<file path="src/rtl/muldiv_unit.sv">
// muldiv_unit: iterative unsigned multiply/divide execute unit.
// One multiplier bit (shift-add) or one quotient bit (restoring division)
// is produced per clock. The selected result is handed to the register
// file as a registered write that is held until the writeback port is ready.
module muldiv_unit #(
  parameter int W = 32,
  parameter int B = 6
) (
  input  logic         clk,
  input  logic         reset,
  input  logic         start_i,
  input  logic [1:0]   op_i,
  input  logic [W-1:0] a_i,
  input  logic [W-1:0] b_i,
  input  logic [B-1:0] dest_i,
  input  logic         wb_ready_i,
  output logic         busy_o,
  output logic         wen_o,
  output logic [B-1:0] wa_o,
  output logic [W-1:0] wd_o
);

  // Counter must hold the value W itself, hence W+1 distinct values.
  localparam int CW = $clog2(W + 1);

  // Operation encodings. Bit 1 distinguishes divide ops from multiply ops.
  localparam logic [1:0] OP_MUL   = 2'b00;
  localparam logic [1:0] OP_MULHU = 2'b01;
  localparam logic [1:0] OP_DIVU  = 2'b10;

  typedef enum logic [1:0] {
    S_IDLE = 2'b00,
    S_RUN  = 2'b01,
    S_DONE = 2'b10
  } state_t;

  state_t         state_reg;
  logic [1:0]     op_reg;
  logic [B-1:0]   dest_reg;
  logic [CW-1:0]  cnt_reg;

  // Multiplicand for MUL/MULHU, divisor for DIVU/REMU.
  logic [W-1:0]   opnd_reg;

  // Multiply datapath: upper half accumulates, lower half holds the
  // not-yet-consumed multiplier bits (shifted out LSB first).
  logic [2*W-1:0] prod_reg;

  // Divide datapath: partial remainder and the dividend register, which is
  // shifted left as quotient bits are inserted from the right.
  logic [W-1:0]   rem_reg;
  logic [W-1:0]   quo_reg;

  // Registered writeback outputs.
  logic           busy_reg;
  logic           wen_reg;
  logic [B-1:0]   wa_reg;
  logic [W-1:0]   wd_reg;

  // Next-step values of the iterative datapaths.
  logic [W:0]     mul_sum;
  logic [2*W-1:0] prod_next;
  logic [W:0]     div_shift;
  logic [W:0]     div_diff;
  logic [W-1:0]   rem_next;
  logic [W-1:0]   quo_next;
  logic [W-1:0]   result;

  // Shift-add step: conditionally add the multiplicand into the upper half,
  // then shift the whole product right by one (the carry lands in bit 2W-1).
  always_comb begin
    mul_sum   = {1'b0, prod_reg[2*W-1:W]}
              + (prod_reg[0] ? {1'b0, opnd_reg} : {(W+1){1'b0}});
    prod_next = {mul_sum, prod_reg[W-1:1]};
  end

  // Restoring division step: bring down the next dividend bit, trial
  // subtract the divisor, keep the difference only if it did not borrow.
  // Since the partial remainder is always below the divisor, the shifted
  // value is below twice the divisor and the kept difference fits in W bits.
  // A zero divisor never borrows, so the quotient fills with ones and the
  // remainder ends up equal to the dividend without any special casing.
  always_comb begin
    div_shift = {rem_reg, quo_reg[W-1]};
    div_diff  = div_shift - {1'b0, opnd_reg};
    if (div_diff[W]) begin
      rem_next = div_shift[W-1:0];
      quo_next = {quo_reg[W-2:0], 1'b0};
    end else begin
      rem_next = div_diff[W-1:0];
      quo_next = {quo_reg[W-2:0], 1'b1};
    end
  end

  // Pick the architectural result for the latched operation.
  always_comb begin
    result = rem_reg;
    case (op_reg)
      OP_MUL:   result = prod_reg[W-1:0];
      OP_MULHU: result = prod_reg[2*W-1:W];
      OP_DIVU:  result = quo_reg;
      default:  result = rem_reg;
    endcase
  end

  // Control FSM with registered outputs; also sequences both datapaths.
  always_ff @(posedge clk) begin
    if (reset) begin
      state_reg <= S_IDLE;
      op_reg    <= '0;
      dest_reg  <= '0;
      cnt_reg   <= '0;
      opnd_reg  <= '0;
      prod_reg  <= '0;
      rem_reg   <= '0;
      quo_reg   <= '0;
      busy_reg  <= 1'b0;
      wen_reg   <= 1'b0;
      wa_reg    <= '0;
      wd_reg    <= '0;
    end else begin
      case (state_reg)
        S_IDLE: begin
          if (start_i) begin
            op_reg   <= op_i;
            dest_reg <= dest_i;
            cnt_reg  <= CW'(W);
            rem_reg  <= '0;
            busy_reg <= 1'b1;
            state_reg <= S_RUN;
            if (op_i[1]) begin
              // Divide: dividend shifts out of quo_reg MSB first.
              opnd_reg <= b_i;
              quo_reg  <= a_i;
              prod_reg <= '0;
            end else begin
              // Multiply: multiplier sits in the low half, consumed LSB first.
              opnd_reg <= a_i;
              prod_reg <= {{W{1'b0}}, b_i};
              quo_reg  <= '0;
            end
          end
        end

        S_RUN: begin
          if (cnt_reg != '0) begin
            cnt_reg <= cnt_reg - 1'b1;
            if (op_reg[1]) begin
              rem_reg <= rem_next;
              quo_reg <= quo_next;
            end else begin
              prod_reg <= prod_next;
            end
          end else begin
            // All W iterations are in; publish the write.
            wen_reg   <= 1'b1;
            wa_reg    <= dest_reg;
            wd_reg    <= result;
            state_reg <= S_DONE;
          end
        end

        S_DONE: begin
          // Hold the write until accepted; clear it so nothing leaks while idle.
          if (wb_ready_i) begin
            wen_reg   <= 1'b0;
            wa_reg    <= '0;
            wd_reg    <= '0;
            busy_reg  <= 1'b0;
            state_reg <= S_IDLE;
          end
        end

        default: begin
          state_reg <= S_IDLE;
          busy_reg  <= 1'b0;
          wen_reg   <= 1'b0;
          wa_reg    <= '0;
          wd_reg    <= '0;
        end
      endcase
    end
  end

  assign busy_o = busy_reg;
  assign wen_o  = wen_reg;
  assign wa_o   = wa_reg;
  assign wd_o   = wd_reg;

endmodule
</file>
<file path="config.mk">
export PLATFORM = ihp-sg13g2
export DESIGN_NAME = muldiv_unit
export DESIGN_NICKNAME = d
export VERILOG_FILES = /design/src/rtl/muldiv_unit.sv
export SDC_FILE = /design/constraint.sdc
export NUM_CORES = 1
export LEC_CHECK = 0
export ABC_AREA = 1
export BUFFER_PORTS_ARGS = -buffer_cell sg13g2_buf_1
export CAP_MARGIN = 0
export CORE_MARGIN = 22
export CORE_UTILIZATION = 45
export DETAILED_ROUTE_END_ITERATION = 8
export HOLD_SLACK_MARGIN = 0.12
export MAX_ROUTING_LAYER = Metal4
export SLEW_MARGIN = 20
export SYNTH_ARGS = -nofsm -noshare
export SYNTH_HDL_FRONTEND = slang
export SYNTH_SLANG_ARGS = --single-unit
</file>
<file path="constraint.sdc">
create_clock -name clk -period 8.65 [get_ports clk]
set_clock_uncertainty 0.05 [all_clocks]
set_input_delay 1.73 -clock clk [delete_from_list [all_inputs] [get_ports clk]]
set_output_delay 1.73 -clock clk [all_outputs]
set_load 0.005 [all_outputs]
</file>
==> results of run 1 <==
==> critical path: cells and delay by family, from the launching register on <==
family                 cells  cell delay, ps
AO/OA/AOI/OAI              2             270
buffers and inverters      4             860
flip-flops                 1             230
AND/OR/NAND/NOR           33            2230
==> cells in the mapped netlist, types with 2 or more instances <==
library cell	instances
a21oi_1	304
dfrbpq_1	216
nand2_1	200
o21ai_1	191
inv_1	139
nor2_1	121
buf_1	111
nand2_2	88
a22oi_1	77
a21o_1	65
nand3_1	63
nor2b_1	52
buf_8	38
a21oi_2	33
xnor2_1	24
nand2b_1	22
nor3_1	19
a221oi_1	14
buf_4	13
nand3b_1	13
and2_1	10
nor2_2	10
and3_1	7
buf_16	7
inv_2	7
xor2_1	7
buf_2	5
and3_2	4
inv_8	4
nand2b_2	3
nand4_1	3
dlygate4sd2_1	2
inv_16	2
inv_4	2
nor2b_2	2
==> worst paths after layout <==
| kind | from | cells past startpoint | slack [ps] | to |
|---|---|---|---|---|
| setup / recovery | quo_reg[31] | 39 | 4860 | rem_reg[7] |
| hold / removal | dest_reg[1] | 2 | 240 | dest_reg[1] |
| hold reg to reg | dest_reg[1] | 2 | 240 | dest_reg[1] |
| setup reg to reg | quo_reg[31] | 39 | 4860 | rem_reg[7] |
==> logic make-up after synthesis <==
kind of cell / after synthesis / synth area share, %
flops: 216 / 40.0
simple gates: 619 / 20.2
compound gates: 684 / 25.8
buf+inv: 331 / 12.3
xor+xnor: 31 / 1.70
other cells: 1 / 0.0274
==> layout make-up <==
type,instances,area [um2]
Clock buffer,33,1390
Fill cell,3446,28600
Inverter,154,971
Multi-Input combinational cell,1334,12600
Sequential cell,216,10600
Tie cell,216,1570
Timing Repair Buffer,275,2000
==> per-stage QoR <==
stage	std cells	hold slack (ps)	util, %
after detailed placement	2195	231	48.1
final	2228	240	50.5
after global placement	2195	226	48.1
after CTS	2228	239	50.5
after global routing	2228	257	50.5
after floorplan	2097	216	-
==> power breakdown <==
group	switching [uW]	internal, uW
Clock	296	510
Combinational	296	141
Sequential	66.7	1490
==> layer usage <==
layer	routed length [um]	track usage, %	vias to the layer above
Metal2	27900	21.2	5959
Metal5	0	-	-
Metal4	1870	0.138	0
Metal3	28700	16.5	319
Metal1	-	-	6982
==> metrics.cfg, run 1 <==
[clocking]
cts_buffer_depth=3
cts-root-buf=buf_8
h-tree-depth=2
clk_latency_ps=310
postCtsHoldBufs=0
cts.clk_slew.worst_paths_ps=30
cts_resized=0
cts_buffers=32
clock_sinks=216
cts_tree=built
post-cts-setup-buffers=0

[cells_and_area]
antenna_cells=0
area_growth_pct=10.0
largest_reg_flops=64
nNetsFinal=2305
fin_area_um2=29100
drive_gt1_share_pct=8.53
layout_common_cells=304 x a21oi_1, 275 x buf_1, 216 x dfrbpq_1, 216 x tiehi, 200 x nand2_1
final_common_cell=a21oi_1

[route]
wl_per_cell_um=26.2
vias=13300
viasPerCell=5.95
drt-total-wl_mm=58.5
firstDrtPassIters=5
detail-route-antenna-nets=0
drc_errors=0
first_iter_violations=742

[yosys]
synthTopCellsByArea=dfrbpq_1 40%, a21oi_1 10%, o21ai_1 6.5%
ys_seq_elements=216
syn_area_um2=26500
syn_inst=1882
synth_cell_types=39
syn_avg_cell_area_um2=14.1
ys_warn_count=1
yosys.area.top_type=dfrbpq_1
synth_top_area_share_pct=40.0
yosysSeqAreaShare_pct=40.0
ys.flop_type=dfrbpq_1

[floorplan]
tap_cells=0
die_y_um=287
initial_utilization_pct=45.9
coreArea_um2=57700
row_count=63
dieArea_um2=82100
die_w_um=287
ios=116

[min_path]
hp-class=reg -> reg

[job]
maxCapViolCount=0

[power_and_ir_drop]
ir_worst_vdd_mv=2.73
cellPowerDensity_nw_per_um2=96.2
total_leakage_power_uw=1.90
p_total_uw=2800

[sta]
post-route-min-period_ps=3790
drv_fanout=0
setup_viol=0
setup_ws_ps=4860
period_share_pct=43.9
timing.fmax_ghz=0.264
tns_ps=0
maxSlewHeadroom_pct=75.5
hold_violations=0
drv_slew=0
tightest_slew_ps=615
rsz0062_at_grt=false

[critical_path]
critical_path.slowest_cell=buf_1
required_ps=8780
slowest_delay_ps=240
crit_path_max_fanout=8
end_kind=flop
cp-start-kind=flop
cp_common_cell=nand2_2
arrival_ps=3920
crit_type=reg -> reg

[global_routing]
overflow=0
antenna_found_initial=0
grt_pass1_vias=13400
grt_max_degree=9
grt_first_pass_wirelength_mm=90.0
grt_usage_pct=12.9

[placed_design]
dp_hpwl_mm=48.1
pre_cts_ws_ps=4750
gp_congestion=0.659
portBuffers=115
place_area_um2=27700

[run_status]
status=complete, no violations

Power figures use the tool's default switching activity.
==> run 2, diff against run 1 <==
Settings changed: PLACE_DENSITY set to 0.66.
Clock period 8.65 ns to 3.1 ns, I/O delays scaled along.
==> metrics.cfg, run 2 (synthesis results as in run 1) <==
[run_status]
status=complete, but fails checks
violations=negative setup slack

[floorplan]
row_count=63  ; unchanged
ios=116  ; unchanged
tap_cells=0  ; unchanged
die_y_um=287  ; unchanged
dieArea_um2=82100  ; unchanged
coreArea_um2=57700  ; unchanged
die_w_um=287  ; unchanged
initial_utilization_pct=45.9  ; unchanged

[critical_path]
critical_path.slowest_cell=dfrbpq_2
slowest_delay_ps=220  ; -20 ps
arrival_ps=3300  ; -620 ps
required_ps=3240  ; -5540 ps
cp_common_cell=buf_1
crit_type=reg -> reg
crit_path_max_fanout=5  ; -3
cp-start-kind=flop
end_kind=flop

[clocking]
cts_buffer_depth=3  ; unchanged
h-tree-depth=2  ; unchanged
postCtsHoldBufs=0  ; unchanged
cts.clk_slew.worst_paths_ps=30  ; about the same
cts_buffers=32  ; unchanged
clk_latency_ps=320  ; about the same
cts-root-buf=buf_8
clock_sinks=216  ; unchanged
cts_tree=built

[cells_and_area]
layout_common_cells=342 x buf_1, 303 x a21oi_1, 216 x tiehi, 209 x dfrbpq_1, 193 x nand2_1
antenna_cells=0  ; unchanged
largest_reg_flops=64  ; unchanged
fin_area_um2=30000  ; +2.9%
multiInputGateArea_um2=12700  ; +0.36%
fill_cells=3422  ; -0.70%
nNetsFinal=2386  ; +3.5%
regArea_um2=10600  ; +0.12%
drive_gt1_share_pct=9.66  ; +1.1 points
area_growth_pct=13.2
final_common_cell=buf_1

[route]
drt-total-wl_mm=60.0  ; +2.7%
drc_errors=0  ; unchanged
vias=13600  ; +2.2%
first_iter_violations=720  ; -3.0%
wl_per_cell_um=26.0  ; -0.88%
firstDrtPassIters=5  ; unchanged
viasPerCell=5.87  ; -1.4%
detail-route-antenna-nets=0  ; unchanged

[global_routing]
grt_pass1_vias=13500  ; +0.74%
grt_max_degree=9  ; unchanged
grt_usage_pct=13.0  ; +0.053 points
grt_first_pass_wirelength_mm=90.7  ; +0.79%
overflow=0  ; unchanged
antenna_found_initial=0  ; unchanged

[sta]
setup_ws_ps=-65.1  ; -4920 ps
post-route-min-period_ps=3170  ; -628 ps
hold_ws_ps=236  ; -3.80 ps
drv_fanout=0  ; unchanged
maxSlewHeadroom_pct=82.7  ; +7.2 points
rsz0062_at_grt=true
timing.fmax_ghz=0.316  ; +20%
drv_slew=0  ; unchanged
tightest_slew_ps=433  ; -181 ps
hold_violations=0  ; unchanged
setup_viol=1  ; +1
period_share_pct=102  ; +58 points

[job]
maxCapViolCount=0  ; unchanged

[placed_design]
portBuffers=115  ; unchanged
gp_congestion=0.683  ; +3.6%
place_area_um2=27900  ; +0.73%
dp_hpwl_mm=48.3  ; +0.45%

[power_and_ir_drop]
total_leakage_power_uw=1.86  ; -2.0%
cellPowerDensity_nw_per_um2=262  ; +170%
p_total_uw=7860  ; +180%
ir_worst_vdd_mv=5.07  ; +86%

[min_path]
hp-class=reg -> reg

## run 2: routing by layer
| layer | routed length (um) | GRT usage, % | up-vias |
|---|---|---|---|
| Metal1 | - | - | 7151 |
| Metal2 | 29000 | 21.2 | 6019 |
| Metal3 | 28700 | 16.5 | 386 |
| Metal4 | 2330 | 0.276 | 0 |
| Metal5 | 0 | - | - |
## run 2: critical path, delay by kind of cell, from the launching register on
family,cells,cell delay [ps]
flip-flops,1,220
AO/OA/AOI/OAI,1,90
AND/OR/NAND/NOR,2,170
buffers and inverters,35,2520
## run 2: metrics by stage
| step | std cells | setup WS (ps) | util [%] | setup TNS [ps] |
|---|---|---|---|---|
| after detailed placement | 2211 | -138 | 48.4 | -572 |
| after floorplan | 2097 | 378 | - | 0 |
| final | 2309 | -65.1 | 51.9 | -65.1 |
| after CTS | 2244 | 0.414 | 50.8 | 0 |
| after global placement | 2210 | 156 | 48.4 | 0 |
| after global routing | 2309 | -277 | 51.9 | -1010 |
## run 2: repair_timing
action / CTS / global route
resized for setup: 5 / 24
setup buffers: 0 / 67
setup endpoints to repair: 6 / 41
pin swaps: 2 / 13
## run 2: final cells by class
cell class	count	share of cell area (%)
multi-input combinational	1334	42.3
sequential	216	35.3
timing repair buffer	356	9.27
tie	216	5.23
clock buffer	33	4.63
inverter	154	3.24
## run 2: power by group
part	switching, uW	internal, uW	total (uW)
sequential	187	4170	4350
combinational	841	421	1260
clock	819	1420	2240
## run 2: worst paths after layout
| path | cells past startpoint | start | slack (ps) | endpoint |
|---|---|---|---|---|
| setup / recovery | 38 | rem_reg[0] | -70 | rem_reg[1] |
| hold / removal | 2 | dest_reg[0] | 240 | dest_reg[0] |
| setup reg to reg | 38 | rem_reg[0] | -70 | rem_reg[1] |
| hold reg to reg | 2 | dest_reg[0] | 240 | dest_reg[0] |
==> run 3, diff against run 2 <==
Settings changed: ABC_AREA 1 to not set, PLACE_DENSITY 0.66 to 0.65.
==> metrics.cfg, run 3 <==
[yosys]
synth_top_area_share_pct=36.7  ; -3.3 points
ys_seq_elements=216  ; unchanged
synth_most_common_cell=nor2_1
synthTopCellsByArea=dfrbpq_1 37%, nor2_1 6.5%, nand2_1 5.7%
syn_inst=2048  ; +8.8%
ys.flop_type=dfrbpq_1
yosysSeqAreaShare_pct=36.7  ; -3.3 points
ys_warn_count=1  ; unchanged
syn_avg_cell_area_um2=14.1  ; +0.12%
synth_common_cells=260 x nor2_1, 228 x nand2_1, 216 x dfrbpq_1
synth_cell_types=39  ; unchanged
yosys.area.top_type=dfrbpq_1
syn_area_um2=28900  ; +9.0%

[route]
first_iter_violations=969  ; +35%
metal3_length_mm=30.5  ; +6.2%
wl_metal4_mm=2.11  ; -9.4%
drc_errors=0  ; unchanged
vias=14700  ; +8.1%
firstDrtPassIters=5  ; unchanged
drt-total-wl_mm=65.5  ; +9.0%
viasPerCell=6.22  ; +5.9%
wl_per_cell_um=27.8  ; +6.8%
metal2_length_mm=32.8  ; +13%
detail-route-antenna-nets=0  ; unchanged

[sta]
post-route-min-period_ps=2960  ; -209 ps
drv_fanout=0  ; unchanged
setup_ws_ps=144  ; +209 ps
period_share_pct=95.4  ; -6.7 points
hold_violations=0  ; unchanged
maxSlewHeadroom_pct=76.0  ; -6.7 points
timing.fmax_ghz=0.338  ; +7.1%
drv_slew=0  ; unchanged
setup_viol=0  ; -1
tightest_slew_ps=602  ; +168 ps
hold_ws_ps=249  ; +12.9 ps

[clocking]
cts_buffers=32  ; unchanged
cts.clk_slew.worst_paths_ps=30  ; about the same
h-tree-depth=2  ; unchanged
cts_tree=built
cts-root-buf=buf_8
clk_latency_ps=310  ; about the same
cts_buffer_depth=3  ; unchanged
clock_sinks=216  ; unchanged

[cells_and_area]
fin_cells=2357  ; +2.1%
nNetsFinal=2434  ; +2.0%
antenna_cells=0  ; unchanged
layout_common_cells=315 x buf_1, 260 x nor2_1, 228 x nand2_1, 216 x dfrbpq_1, 216 x tiehi
drive_gt1_share_pct=3.27  ; -6.4 points
area_growth_pct=10.2
largest_reg_flops=64  ; unchanged
final_common_cell=buf_1

[critical_path]
crit_path_max_fanout=8  ; +3
end_kind=flop
arrival_ps=3080  ; -220 ps
crit_type=reg -> reg
required_ps=3220  ; -20 ps
cp-start-kind=flop

[job]
maxCapViolCount=0  ; unchanged

[floorplan]
tap_cells=0  ; unchanged
dieArea_um2=88300  ; +7.6%
die_w_um=297  ; +3.7%
initial_utilization_pct=45.7  ; -0.16 points
row_count=66  ; +4.8%
coreArea_um2=63100  ; +9.3%
ios=116  ; unchanged
die_y_um=297  ; +3.7%

[global_routing]
overflow=0  ; unchanged
grt_first_pass_wirelength_mm=100  ; +11%
grt_usage_pct=13.2  ; +0.18 points
grt_pass1_vias=14700  ; +9.3%
grt_max_degree=9  ; unchanged
antenna_found_initial=0  ; unchanged

[placed_design]
gp_congestion=0.646  ; -5.4%
dp.cells=2321  ; +5.0%
pre_cts_ws_ps=192  ; +329 ps
portBuffers=115  ; unchanged
dp_hpwl_mm=53.0  ; +9.8%

[run_status]
status=complete, no violations

[power_and_ir_drop]
cellPowerDensity_nw_per_um2=251  ; -4.3%
p_total_uw=7980  ; +1.6%
ir_worst_vdd_mv=6.77  ; +33%
total_leakage_power_uw=2.08  ; +12%

[min_path]
hp-class=reg -> reg

run 3: critical path, stage by stage, from the launching register on:
cell and delay (ps):
dfrbpq_1 230, nor2b_2 160, a21oi_2 130, a221oi_1 230, a221oi_1 190, nand4_1 140
buf_2 120, nand4_1 170, a22oi_1 240, nor3_1 120, nor4_2 230, mux2_2 300
buf_1 200, a21oi_1 120, xnor2_1 100, o21ai_1 100
run 3: area by class of cell:
class / count / area (um2)
Clock buffer: 33 / 1390
Fill cell: 3724 / 31300
Inverter: 60 / 327
Multi-Input combinational cell: 1506 / 15500
Sequential cell: 216 / 10600
Tie cell: 216 / 1570
Timing Repair Buffer: 326 / 2390
run 3: where the power goes:
| group | total, uW | switching (uW) | internal [uW] |
|---|---|---|---|
| Clock | 2270 | 845 | 1420 |
| Sequential | 4260 | 162 | 4100 |
| Combinational | 1450 | 911 | 541 |
run 3: kinds of logic (layout without fill, tap and decap cells):
kind of cell | Yosys count | count (layout) | synth area share [%]
AOI/OAI and AO/OA | 469 | 469 | 16.4
other | 1 | 216 | 0.0252
buffers and inverters | 325 | 419 | 9.41
and+or+nand+nor | 854 | 854 | 25.2
xor gates and xnor gates | 115 | 115 | 5.79
DFF | 216 | 216 | 36.7
muxes | 68 | 68 | 6.50
run 3: metrics by stage:
stage	setup TNS [ps]	utilization, %	instance area, um2
floorplan	0	-	30400
global placement	0	48.2	30400
detailed placement	0	48.2	30400
CTS	0	50.4	31800
global route	-0.469	50.4	31800
finish	0	50.4	31800
run 3: per-layer routing:
| layer | global-route usage [%] | up-vias | share of wire, % |
|---|---|---|---|
| Metal5 | - | - | 0 |
| Metal4 | 0.180 | 0 | 3.2 |
| Metal3 | 15.8 | 343 | 47 |
| Metal2 | 22.7 | 6746 | 50 |
| Metal1 | - | 7564 | - |
run 3: worst paths after layout:
kind	end	from	slack (ps)	cells after the start
max	rem_reg[0]	opnd_reg[0]	140	15
min	dest_reg[1]	dest_reg[1]	250	2
max reg2reg	rem_reg[0]	opnd_reg[0]	140	15
min reg2reg	dest_reg[1]	dest_reg[1]	250	2
run 3: repair_timing:
action,in CTS,in global routing
setup endpoints to repair,0,20
hold buffers,0,0
setup buffers,0,3
gates resized for setup,0,1
